## src/rtl/telemetry_tx_pkg.sv

```systemverilog
// telemetry_tx_pkg: constants and helpers shared by the telemetry framer and its
// byte serializer.
//   bit_div()     - cycles per bit, rounded to nearest
//   payload_sum() - modulo-256 sum of the four 16-bit telemetry words
//   FRAME_LEN     - bytes per frame (2 headers, 8 payload, 1 checksum)
//   St*           - frame FSM encodings
package telemetry_tx_pkg;

  localparam int unsigned FRAME_LEN = 11;

  localparam logic [7:0] DEFAULT_HDR0 = 8'hAA;
  localparam logic [7:0] DEFAULT_HDR1 = 8'h55;

  typedef logic [1:0] frame_state_t;

  localparam frame_state_t StIdle = 2'd0;
  localparam frame_state_t StSend = 2'd1;
  localparam frame_state_t StWait = 2'd2;
  localparam frame_state_t StFin  = 2'd3;

  // Round-to-nearest divisor; the result must be at least 2.
  function automatic int unsigned bit_div(input int unsigned clk_hz, input int unsigned baud);
    return (clk_hz + baud / 2) / baud;
  endfunction

  // Sum of the eight payload bytes, wrapping at 256.
  function automatic logic [7:0] payload_sum(input logic [15:0] a, input logic [15:0] b,
                                             input logic [15:0] c, input logic [15:0] d);
    logic [7:0] s;
    s = a[15:8] + a[7:0];
    s = s + b[15:8] + b[7:0];
    s = s + c[15:8] + c[7:0];
    s = s + d[15:8] + d[7:0];
    return s;
  endfunction

endpackage

```

## src/rtl/telemetry_tx_async_transmitter.sv

```systemverilog
// async_transmitter: single-byte 8N1 UART serializer.
//   clk, rst_n   - clock, asynchronous active-low reset
//   tx_start     - load tx_data and start a byte; accepted while idle or in
//                  the final cycle of the stop bit (gapless streaming)
//   tx_data[7:0] - byte to send, LSB first
//   TxD          - serial line, idle high, driven from a flop
//   tx_busy      - a byte is on the line
//   tx_done      - one-cycle handoff pulse, two cycles before the stop bit ends,
//                  so a one-cycle-latency controller can chain the next byte with
//                  no idle cycles on the line
module async_transmitter
  import telemetry_tx_pkg::*;
#(
  parameter int unsigned ClkFrequency = 50000000,
  parameter int unsigned Baud         = 115200
) (
  input  logic       clk,
  input  logic       rst_n,
  input  logic       tx_start,
  input  logic [7:0] tx_data,
  output logic       TxD,
  output logic       tx_busy,
  output logic       tx_done
);

  localparam int unsigned BitDiv = bit_div(ClkFrequency, Baud);
  localparam int unsigned CntW   = $clog2(BitDiv);
  localparam logic [CntW-1:0] CntLoad = CntW'(BitDiv - 1);
  localparam logic [3:0] StopBit = 4'd9;  // 0 = start, 1..8 = data, 9 = stop

  logic            busy_q, busy_d;
  logic [3:0]      bit_cnt_q, bit_cnt_d;
  logic [CntW-1:0] baud_cnt_q, baud_cnt_d;
  logic [7:0]      data_q, data_d;
  logic            txd_q, txd_d;

  logic bit_end;
  logic stop_end;
  logic load;

  // The baud counter counts down; the cycle with zero is the last one of a bit.
  assign bit_end  = (baud_cnt_q == '0);
  assign stop_end = busy_q && bit_end && (bit_cnt_q == StopBit);
  assign load     = tx_start && (!busy_q || stop_end);

  always_comb begin
    busy_d     = busy_q;
    bit_cnt_d  = bit_cnt_q;
    baud_cnt_d = baud_cnt_q;
    data_d     = data_q;
    txd_d      = txd_q;
    if (load) begin
      busy_d     = 1'b1;
      bit_cnt_d  = 4'd0;
      baud_cnt_d = CntLoad;
      data_d     = tx_data;
      txd_d      = 1'b0;
    end else if (busy_q) begin
      if (bit_end) begin
        // Reload at each boundary so bit lengths never drift.
        baud_cnt_d = CntLoad;
        if (bit_cnt_q == StopBit) begin
          busy_d    = 1'b0;
          bit_cnt_d = 4'd0;
          txd_d     = 1'b1;
        end else begin
          bit_cnt_d = bit_cnt_q + 4'd1;
          // Value of the bit that starts next: data bits, then the stop bit.
          txd_d     = (bit_cnt_q < 4'd8) ? data_q[bit_cnt_q[2:0]] : 1'b1;
        end
      end else begin
        baud_cnt_d = baud_cnt_q - CntW'(1);
      end
    end
  end

  always_ff @(posedge clk or negedge rst_n) begin
    if (!rst_n) begin
      busy_q     <= 1'b0;
      bit_cnt_q  <= 4'd0;
      baud_cnt_q <= '0;
      data_q     <= 8'h00;
      txd_q      <= 1'b1;
    end else begin
      busy_q     <= busy_d;
      bit_cnt_q  <= bit_cnt_d;
      baud_cnt_q <= baud_cnt_d;
      data_q     <= data_d;
      txd_q      <= txd_d;
    end
  end

  assign TxD     = txd_q;
  assign tx_busy = busy_q;
  assign tx_done = busy_q && (bit_cnt_q == StopBit) && (baud_cnt_q == CntW'(1));

endmodule

```

## src/rtl/telemetry_tx.sv

```systemverilog
// telemetry_tx: telemetry framer and UART transmitter.
// On an accepted send it snapshots pitch/roll/yaw/height and sends the 11-byte
// frame HDR0 HDR1 pitch_hi pitch_lo roll_hi roll_lo yaw_hi yaw_lo height_hi
// height_lo CHK as back-to-back 8N1 bytes.
//   clk, rst_n              - clock, asynchronous active-low reset
//   send                    - frame request, accepted while busy is low
//   pitch, roll, yaw, height - 16-bit words, sampled at acceptance
//   TxD                     - serial line, idle high
//   busy                    - frame in progress
//   done                    - one-cycle pulse after the last stop bit
module telemetry_tx
  import telemetry_tx_pkg::*;
#(
  parameter int unsigned ClkFrequency = 50000000,
  parameter int unsigned Baud         = 115200,
  parameter logic [7:0]  HDR0         = DEFAULT_HDR0,
  parameter logic [7:0]  HDR1         = DEFAULT_HDR1
) (
  input  logic        clk,
  input  logic        rst_n,
  input  logic        send,
  input  logic [15:0] pitch,
  input  logic [15:0] roll,
  input  logic [15:0] yaw,
  input  logic [15:0] height,
  output logic        TxD,
  output logic        busy,
  output logic        done
);

  frame_state_t state_q, state_d;
  logic [3:0]   idx_q, idx_d;
  logic         busy_q, busy_d;
  logic         done_q, done_d;

  logic [15:0]  pitch_q, roll_q, yaw_q, height_q;
  logic         latch;

  logic         tx_start;
  logic [7:0]   tx_byte;
  logic [7:0]   chk;
  logic         tx_busy;
  logic         tx_done;

  // Snapshot registers: written only on acceptance, so later input changes
  // cannot leak into a frame in flight.
  always_ff @(posedge clk or negedge rst_n) begin
    if (!rst_n) begin
      pitch_q  <= 16'h0000;
      roll_q   <= 16'h0000;
      yaw_q    <= 16'h0000;
      height_q <= 16'h0000;
    end else if (latch) begin
      pitch_q  <= pitch;
      roll_q   <= roll;
      yaw_q    <= yaw;
      height_q <= height;
    end
  end

  assign chk = payload_sum(pitch_q, roll_q, yaw_q, height_q);

  always_comb begin
    tx_byte = HDR0;
    case (idx_q)
      4'd0:    tx_byte = HDR0;
      4'd1:    tx_byte = HDR1;
      4'd2:    tx_byte = pitch_q[15:8];
      4'd3:    tx_byte = pitch_q[7:0];
      4'd4:    tx_byte = roll_q[15:8];
      4'd5:    tx_byte = roll_q[7:0];
      4'd6:    tx_byte = yaw_q[15:8];
      4'd7:    tx_byte = yaw_q[7:0];
      4'd8:    tx_byte = height_q[15:8];
      4'd9:    tx_byte = height_q[7:0];
      4'd10:   tx_byte = chk;
      default: tx_byte = HDR0;
    endcase
  end

  // Frame FSM. tx_done arrives two cycles before the stop bit ends: WAIT->SEND
  // uses one, and tx_start lands in the stop bit's final cycle, so bytes are
  // gapless. For the last byte, FIN occupies that final cycle and the registered
  // done/busy change becomes visible right after the stop bit completes.
  always_comb begin
    state_d  = state_q;
    idx_d    = idx_q;
    busy_d   = busy_q;
    done_d   = 1'b0;
    latch    = 1'b0;
    tx_start = 1'b0;
    case (state_q)
      StIdle: begin
        if (send && !busy_q && !tx_busy) begin
          latch   = 1'b1;
          busy_d  = 1'b1;
          idx_d   = 4'd0;
          state_d = StSend;
        end
      end
      StSend: begin
        tx_start = 1'b1;
        state_d  = StWait;
      end
      StWait: begin
        if (tx_done) begin
          if (idx_q == 4'(FRAME_LEN - 1)) begin
            state_d = StFin;
          end else begin
            idx_d   = idx_q + 4'd1;
            state_d = StSend;
          end
        end
      end
      StFin: begin
        done_d  = 1'b1;
        busy_d  = 1'b0;
        state_d = StIdle;
      end
      default: state_d = StIdle;
    endcase
  end

  always_ff @(posedge clk or negedge rst_n) begin
    if (!rst_n) begin
      state_q <= StIdle;
      idx_q   <= 4'd0;
      busy_q  <= 1'b0;
      done_q  <= 1'b0;
    end else begin
      state_q <= state_d;
      idx_q   <= idx_d;
      busy_q  <= busy_d;
      done_q  <= done_d;
    end
  end

  async_transmitter #(
    .ClkFrequency(ClkFrequency),
    .Baud        (Baud)
  ) u_tx (
    .clk     (clk),
    .rst_n   (rst_n),
    .tx_start(tx_start),
    .tx_data (tx_byte),
    .TxD     (TxD),
    .tx_busy (tx_busy),
    .tx_done (tx_done)
  );

  assign busy = busy_q;
  assign done = done_q;

endmodule

```

## config.mk

```make
export PLATFORM = ihp-sg13g2
export DESIGN_NAME = telemetry_tx
export DESIGN_NICKNAME = d
export VERILOG_FILES = /design/src/rtl/telemetry_tx_pkg.sv /design/src/rtl/telemetry_tx_async_transmitter.sv /design/src/rtl/telemetry_tx.sv
export SDC_FILE = /design/constraint.sdc
export NUM_CORES = 1
export LEC_CHECK = 0
export ABC_AREA = 1
export BUFFER_PORTS_ARGS = -buffer_cell sg13g2_buf_2
export CAP_MARGIN = 5
export CORE_ASPECT_RATIO = 1.4
export CORE_MARGIN = 20
export CORE_UTILIZATION = 50
export CTS_BUF_LIST = sg13g2_buf_16
export DETAILED_ROUTE_END_ITERATION = 7
export GPL_ROUTABILITY_DRIVEN = 1
export PLACE_DENSITY = 0.81
export SLEW_MARGIN = 0
export SYNTH_ARGS = -nofsm -noshare
export SYNTH_HDL_FRONTEND = slang
export SYNTH_SLANG_ARGS = --single-unit
```

## constraint.sdc

```tcl
create_clock -name clk -period 2 [get_ports clk]
set_clock_uncertainty 0.1 [all_clocks]
set_input_delay 0.3 -clock clk [delete_from_list [all_inputs] [get_ports clk]]
set_output_delay 0.3 -clock clk [all_outputs]
set_load 0.05 [all_outputs]
```

==> impl_metrics.toml, run 1 <==
[clocking]
cts_made_buffers = 17
numClockSinks = 95
cts-htree-levels = 4
cts_hold_buf = 0
root_buffer = "buf_16"
insertion_delay_ns = 0.21
cts_buffer_depth = 2
path_clk_slew_ns = 0.02
cts_tree = "built"

[yosys]
syn_inst = 774
synth-seq-cells = 95
synth_nets = 841
ys_warn_count = 1
synth_top_area_cell = "dfrbpq_1"
synth_top_area_share_pct = 43.6
synth_comb_area_leader = "simple AND/OR/NAND/NOR gates"
synth_compound_area_share_pct = 13.3
muxShareOfSynthArea_pct = 4.26
synth_flop_cell = "dfrbpq_1"
seq_area_frac_synth_pct = 43.6
synth_area_sq_um = 10700
synth_common_cells = "inv_1 (111), nand2_1 (109), nor2_1 (101)"
avgSynthCellArea_sq_um = 13.8
synth-xor-area-share_pct = 7.34
synth_cell_type_count = 29
synth-simple-area-share_pct = 24.4
synth.area.top_cells = "dfrbpq_1 (44%), nand2_1 (7.4%), nor2_1 (6.9%), a21oi_1 (6.8%), inv_1 (5.7%)"
synth_most_common_cell = "inv_1"

[cells_and_area]
fill_cells = 1059
drive_gt1_share_pct = 14.0
nNetsFinal = 1077
final-instance-count-excl-fill = 1009
register_area_sq_um = 4670
area_growth_pct = 24.2
finalCoreUtilization_pct = 63.2
multi_input_area_sq_um = 5350
diodes = 0

[placement]
placedCellCount = 972
portBuffers = 69
dpl.hpwl_um = 16900
globalplace.congestion = 0.519

[drt]
first_pass_iters = 5
first_iter_violations = 418
routed_via_density = 5.60
ant_nets = 0
wl_um = 21400
routedWlPerCell_um = 21.2
drc = 0
vias = 5654

[setup_path]
critPathLaunchType = "flip-flop"
arrival_ns = 2.19
crit_required_ns = 1.99
crit_fanout = 3
critPathCaptureType = "flip-flop"
crit_type = "reg2reg"

[power]
p_leak_uw = 0.570
vdd_drop_max_mv = 7.04
p_per_area_nw_per_um2 = 324

[grt]
grt_pass1_vias = 5299
grt_pass1_wl_um = 33500
overflow = 0
antenna_found_initial = 0
track_usage_pct = 8.48
grt_start_max_net_pins = 17

[sta]
max_slew.worst_pin.slew_ns = 0.497
finalCritPeriodShare_pct = 110
fmax_mhz = 454
post-route-min-period_ns = 2.20
setup-violations-final = 3
rsz0062_at_grt = "yes"
setup-tns-final_ns = -0.462
slew_violations = 0
setup_ws_ns = -0.203
hold_violations = 0
drv_fanout = 1
slew_headroom_pct = 80.2

[status]
outcome = "finished with violations"
violations = "max-fanout violations, negative setup slack"

[floorplan]
taps = 0
rows = 45
die_y_um = 213
ios = 70
core_sq_um = 21000
start_util_pct = 50.9
die-area_sq_um = 34800
die_w_um = 164

[run]
drv_cap = 0

[worst_hold_path]
hold_path_class = "in2reg"
==> layer usage <==
layer	routed length, um	share of wire [%]	global-route usage [%]
Metal4	1430	6.7	0.182
Metal5	41	0.19	0
Metal3	8210	38	12.0
Metal2	11700	55	23.0
==> sequential cells by signal, summed over array words and instances (netlist names) <==
signal           flops
idx_q                4
roll_q              16
u_tx.TxD             1
height_q            16
u_tx.data_q          8
u_tx.tx_busy         1
pitch_q             16
state_q              2
u_tx.bit_cnt_q       4
yaw_q               16
busy                 1
done                 1
u_tx.baud_cnt_q      9
==> kinds of logic (layout without fill, tap and decap cells) <==
kind of cell              after synthesis  after routing
DFF                                    95             95
and+or+nand+nor                       322            322
buffers and inverters                 132            367
muxes                                  25             25
AOI/OAI and AO/OA                     146            146
xor gates and xnor gates               54             54
==> layout by cell type, fill, tap and decap left out <==
cell type / instances
buf_1: 162
inv_1: 108
nor2_1: 100
nand2_1: 97
dfrbpq_1: 88
a21oi_1: 73
buf_2: 72
nand3_1: 42
xnor2_1: 34
o21ai_1: 30
a22oi_1: 27
mux2_1: 24
nand2_2: 23
xor2_1: 20
buf_16: 17
nand2b_1: 15
nand4_1: 10
a21oi_2: 9
and2_1: 9
inv_2: 8
nor2b_1: 8
nor3_1: 8
dfrbpq_2: 7
a221oi_1: 5
nand3b_1: 3
a21o_1: 2
nand2b_2: 2
and3_1: 1
nor2b_2: 1
nor4_1: 1
nor2_2: 1
or2_1: 1
mux2_2: 1
==> worst paths after layout <==
kind | startpoint | end | slack (ns) | depth (start not counted)
min in group asynchronous | rst_n | u_tx.baud_cnt_q[0] | 0.40 | 2
worst max register to register | yaw_q[1] | u_tx.data_q[7] | -0.20 | 22
worst min-delay path | pitch[7] | pitch_q[7] | 0.16 | 3
max in group asynchronous | rst_n | u_tx.data_q[0] | 1.07 | 3
worst max-delay path | yaw_q[1] | u_tx.data_q[7] | -0.20 | 22
worst min register to register | state_q[0] | state_q[0] | 0.19 | 1
==> where the power goes <==
| part | internal, uW | switching [uW] |
|---|---|---|
| Sequential | 2450 | 0 |
| Clock | 1230 | 548 |
| Combinational | 37.0 | 36.5 |
| Total | 3710 | 585 |
==> critical path, cell delays in order, from the launching register on <==
cell	delay, ns
dfrbpq_1	0.20
inv_1	0.05
nand2_1	0.05
nand2_1	0.06
xnor2_1	0.17
buf_1	0.12
a21oi_2	0.09
nand3_1	0.16
nand2_1	0.08
nand2b_2	0.07
nand2_2	0.05
nand2_2	0.05
nand3_1	0.05
nand3_1	0.11
o21ai_1	0.16
nand2_2	0.08
nand2_2	0.04
nand2_2	0.05
nand2_2	0.04
nand2_2	0.07
nand3_1	0.06
nand3_1	0.10
a21oi_2	0.08
==> layout make-up <==
class / instances / share of cell area, %
inverter: 115 / 4.83
clock buffer: 17 / 5.81
sequential: 95 / 35.2
clock inverter: 1 / 0.0410
multi-input combinational: 547 / 40.4
timing repair buffer: 234 / 13.8
==> repair_timing <==
item                                    CTS  global route
pin swaps                                19            22
endpoints found under the setup margin    4            14
setup buffers                            10             9
resized for setup                        12            21
==> per-stage QoR <==
stage	worst slack, ns	total power (uW)	hold WS (ns)	cell area [sq um]
detailed placement	-0.185	2540	0.189	12200
global route	-0.436	4400	0.142	13300
finish	-0.203	4290	0.162	13300
floorplan	0.00980	2460	0.166	10700
global placement	-0.0778	2540	0.187	12200
CTS	-0.207	4320	0.128	13100
Power figures use the tool's default switching activity.
==> inputs of run 2 (changes only) <==
- PLACE_DENSITY: 0.81 -> unset
- PLACE_DENSITY_LB_ADDON: unset -> 0.1
==> run 2 against run 1 <==
Against the previous run:
- the flow still finishes with violations (max-fanout violations, negative setup slack)
- die area unchanged
- wire length up 10%
- power up 0.47%
- count of clock-buffer cells in the layout unchanged
- worst setup slack worse by 0.025 ns
- hold slack worse by 0.0016 ns
- design area up 0.42%
- global-route usage up 0.85 points
- sequential power about the same
- largest power group unchanged
- highest routed layer is now Metal4
==> impl_metrics.toml, run 2 (synthesis results as in run 1) <==
[sta]
rsz0062_at_grt = "yes"
holdWs_ns = 0.160
post-route-min-period_ns = 2.23
slew_headroom_pct = 78.1
setup-tns-final_ns = -0.721
drv_fanout = 1
finalCritPeriodShare_pct = 111
max_slew.worst_pin.slew_ns = 0.550
setup-violations-final = 4
slew_violations = 0
fmax_mhz = 449
hold_violations = 0
setup_ws_ns = -0.228

[setup_path]
path_buf_inv = 2
crit_fanout = 4
crit_slowest_cell = "dfrbpq_1"
crit_chain = "inv_2, nand2_1, nand3_1, nand2_1, nand2_2, a21oi_2, nand3_1, buf_1, a21oi_2, nand3_1, nand2_2, nand2_2, nand2_2, nor2b_2, o21ai_1, nand2_2, nand2_2, nand2_2, nand2_2, nand2_2, nand3_1, nand3_1, a21oi_2"
critPathCaptureType = "flip-flop"
crit_required_ns = 2.00
slowest_delay_ns = 0.22
critPathLaunchType = "flip-flop"
arrival_ns = 2.23
critPathTopFamily = "simple AND/OR/NAND/NOR gates"
worst_path_most_repeated_cell = "nand2_2"
crit_type = "reg2reg"

[floorplan]
die_w_um = 164
ios = 70
rows = 45
core_sq_um = 21000
die-area_sq_um = 34800
taps = 0
start_util_pct = 50.9
die_y_um = 213

[grt]
grt_pass1_vias = 5825
grt_start_max_net_pins = 17
track_usage_pct = 9.33
grt_pass1_wl_um = 36900
antenna_found_initial = 0
overflow = 0

[clocking]
path_clk_slew_ns = 0.03
cts-htree-levels = 4
insertion_delay_ns = 0.22
cts_made_buffers = 17
numClockSinks = 95
cts_tree = "built"
root_buffer = "buf_16"
cts_buffer_depth = 2

[cells_and_area]
diodes = 0
nNetsFinal = 1079
final_cell_mix = "buf_1 (159), inv_1 (110), nor2_1 (96), nand2_1 (94), dfrbpq_1 (88)"
fill_cells = 1158
drive_gt1_share_pct = 15.1
final_common_cell = "buf_1"
final-instance-count-excl-fill = 1011
final_area_sq_um = 13300
area_growth_pct = 24.7

[drt]
wl_metal4_um = 1340
routedWlPerCell_um = 23.3
routed_via_density = 5.74
ant_nets = 0
drc = 0
first_pass_iters = 4
wirelength_metal2_um = 12800
first_iter_violations = 331
wl_metal3_um = 9400
wl_um = 23600
vias = 5799

[placement]
postPlaceCellArea_sq_um = 12300
portBuffers = 69
placedCellCount = 973
globalplace.congestion = 0.545
dpl.hpwl_um = 18700

[power]
p_sw_share_pct = 14.0
vdd_drop_max_mv = 10.6
p_per_area_nw_per_um2 = 324
clockPowerShare_pct = 41.6
seq_power_share_pct = 56.7
cellInternalPower_uw = 3710
power.switching_uw = 604
p_leak_uw = 0.549
pwr-share-comb_pct = 1.8

[status]
outcome = "finished with violations"
violations = "max-fanout violations, negative setup slack"

[run]
drv_cap = 0

[worst_hold_path]
hold_path_class = "in2reg"
[run 2: metrics by stage]
stage | util [%] | power [uW] | setup slack, ns
final | 63.5 | 4310 | -0.228
after global routing | 63.5 | 4410 | -0.441
after CTS | 62.8 | 4340 | -0.169
after detailed placement | 58.4 | 2540 | -0.198
after global placement | 58.4 | 2540 | -0.0970
after floorplan | - | 2460 | 0.00980
[run 2: worst register-to-register path, delay by kind of cell, from the launching register on]
family                 cells  stage delay [ns]
AND/OR/NAND/NOR           17             1.27
buffers and inverters      2             0.16
AO/OA/AOI/OAI              4             0.38
flip-flops                 1             0.22
[run 2: area by class of cell]
type                       instances  area, sq um  share of cell area (%)
timing repair buffer             236         1850                    13.9
clock inverter                     1         5.44                  0.0409
sequential                        95         4670                    35.0
clock buffer                      17          771                    5.79
multi-input combinational        547         5390                    40.5
inverter                         115          637                    4.78
[run 2: per-layer routing]
metal	global-route usage [%]	vias up	part of all wire [%]
Metal1	-	3070	-
Metal5	0	-	0
Metal3	13.6	185	40
Metal4	0.532	0	5.7
Metal2	24.4	2544	54
[run 2: power by group through the flow]
stage | logic [uW] | clock network (uW) | registers [uW]
after global placement | 74.1 | 0 | 2460
after detailed placement | 76.4 | 0 | 2460
after floorplan | 0.0770 | 0 | 2460
final | 75.5 | 1790 | 2450
after global routing | 82.9 | 1890 | 2440
after CTS | 76.6 | 1820 | 2440
[run 2: worst paths after layout]
kind	startpoint	to	slack, ns	depth (start not counted)
setup / recovery	pitch_q[1]	u_tx.data_q[7]	-0.23	23
hold / removal	roll[1]	roll_q[1]	0.16	3
setup reg to reg	pitch_q[1]	u_tx.data_q[7]	-0.23	23
hold reg to reg	u_tx.data_q[6]	u_tx.data_q[6]	0.20	2
max in group asynchronous	rst_n	u_tx.baud_cnt_q[5]	1.06	3
min in group asynchronous	rst_n	yaw_q[11]	0.24	1
[run 2: repair_timing]
item | in CTS | in global routing
endpoints found under the setup margin | 5 | 17
pin swaps | 16 | 28
hold buffers | 0 | 0
setup buffers | 17 | 9
gates resized for setup | 18 | 23
==> inputs of run 3 (changes only) <==
- clock period: 2 -> 2.2 ns (I/O delays scaled with it)
==> run 3 against run 2 <==
Against the previous run:
- the flow still finishes with violations (max-fanout violations, negative setup slack)
- first-iteration DRC count is 15% lower
- count of clock-buffer cells in the layout did not move
- via count shrank 5.7%
- global-route usage down 0.45 points
- sequential power fell by 9.4%
- sequential share of layout area increased by 2.4 points
- design area fell by 6.5%
- wire length is 5.2% lower
- largest cell class unchanged
==> impl_metrics.toml, run 3 (synthesis results as in run 1) <==
[clocking]
cts_buffer_depth = 2
cts_made_buffers = 17
path_clk_slew_ns = 0.03
cts-htree-levels = 4
root_buffer = "buf_16"
numClockSinks = 95
insertion_delay_ns = 0.22
cts_tree = "built"

[floorplan]
core_sq_um = 21000
start_util_pct = 50.9
die_y_um = 213
rows = 45
taps = 0
die-area_sq_um = 34800
die_w_um = 164
ios = 70

[setup_path]
arrival_ns = 2.22
crit_required_ns = 2.20
crit_fanout = 3
critPathCaptureType = "flip-flop"
crit_type = "reg2reg"
critPathLaunchType = "flip-flop"

[placement]
dp_slack_ns = -0.0479
globalplace.congestion = 0.535
placedCellCount = 878
portBuffers = 69
dpl.hpwl_um = 17900

[cells_and_area]
final_cell_mix = "inv_1 (112), nand2_1 (107), nor2_1 (101), dfrbpq_1 (91), a21oi_1 (77)"
diodes = 0
area_growth_pct = 16.6
finalCoreUtilization_pct = 59.4
final-instance-count-excl-fill = 909
nNetsFinal = 977
final_common_cell = "inv_1"
drive_gt1_share_pct = 12.8

[sta]
setup-violations-final = 1
hold_violations = 0
rsz0062_at_grt = "yes"
slew_violations = 0
setup_ws_ns = -0.0135
fmax_mhz = 452
max_slew.worst_pin.slew_ns = 0.560
post-route-min-period_ns = 2.21
finalCritPeriodShare_pct = 101
drv_fanout = 1
slew_headroom_pct = 77.7

[grt]
antenna_found_initial = 0
grt_pass1_wl_um = 35300
grt_start_max_net_pins = 17
overflow = 0
track_usage_pct = 8.88
grt_pass1_vias = 5473

[drt]
wl_um = 22300
ant_nets = 0
drc = 0
first_iter_violations = 280
first_pass_iters = 4
routedWlPerCell_um = 24.6
vias = 5470
routed_via_density = 6.02

[worst_hold_path]
hold_path_class = "in2reg"

[power]
total_power_uw = 3920
p_per_area_nw_per_um2 = 315
vdd_drop_max_mv = 9.02
p_leak_uw = 0.604

[status]
violations = "max-fanout violations, negative setup slack"
outcome = "finished with violations"

[run]
drv_cap = 0
-- run 3: changes by cell type in the layout (fill, tap and decap cells not counted), sizes merged --
cell	previous run	this run
buf	253	151
-- run 3: worst max-delay path, cell delays in order, from the launching register on --
cell,delay [ns]
dfrbpq_1,0.21
xor2_1,0.16
xnor2_1,0.15
xor2_1,0.17
xor2_1,0.18
xor2_1,0.17
xnor2_1,0.15
xor2_1,0.17
xor2_1,0.17
xor2_1,0.17
nand2_2,0.09
nand3_1,0.05
nand3_1,0.09
a21oi_2,0.07
-- run 3: timing repair --
action	in CTS	in global routing
gates resized for setup	4	5
setup endpoints to repair	2	8
pin swaps	8	16
endpoints found under the hold margin	0	0
hold buffers	0	0
setup buffers	6	7
-- run 3: final timing paths --
| kind | start | end | slack [ns] | cells after the start |
|---|---|---|---|---|
| max | pitch_q[6] | u_tx.data_q[7] | -0.01 | 13 |
| min | roll[4] | roll_q[4] | 0.19 | 3 |
| max reg2reg | pitch_q[6] | u_tx.data_q[7] | -0.01 | 13 |
| min reg2reg | u_tx.data_q[6] | u_tx.data_q[6] | 0.20 | 2 |
| max in group asynchronous | rst_n | u_tx.baud_cnt_q[4] | 1.10 | 4 |
| min in group asynchronous | rst_n | yaw_q[7] | 0.25 | 1 |
-- run 3: power breakdown --
| part | switching [uW] | internal (uW) |
|---|---|---|
| logic | 33.6 | 33.6 |
| clock network | 514 | 1110 |
| registers | 0 | 2220 |
| total | 548 | 3370 |
-- run 3: cell type report --
cell class,instances,area (sq um)
fillers,1148,8530
multi-input cells,547,5290
flip-flops and latches,95,4660
repair buffers,134,1100
clock buffers,17,771
inverters,115,633
clock inverters,1,5.44
-- run 3: layer usage --
layer	up-vias	GRT usage [%]	routed length, um
Metal1	2865	-	-
Metal4	2	0	1050
Metal3	146	13.3	9280
Metal2	2457	23.3	12000
Metal5	-	0	40
-- run 3: through the flow --
| step | setup TNS (ns) | hold WS (ns) | area, sq um |
|---|---|---|---|
| 2_1_floorplan | 0 | 0.166 | 10700 |
| 3_3_place_gp | 0 | 0.186 | 11600 |
| 3_5_place_dp | -0.0599 | 0.190 | 11600 |
| 4_1_cts | 0 | 0.175 | 12400 |
| 5_1_grt | -0.727 | 0.155 | 12500 |
| 6_report | -0.0135 | 0.185 | 12500 |
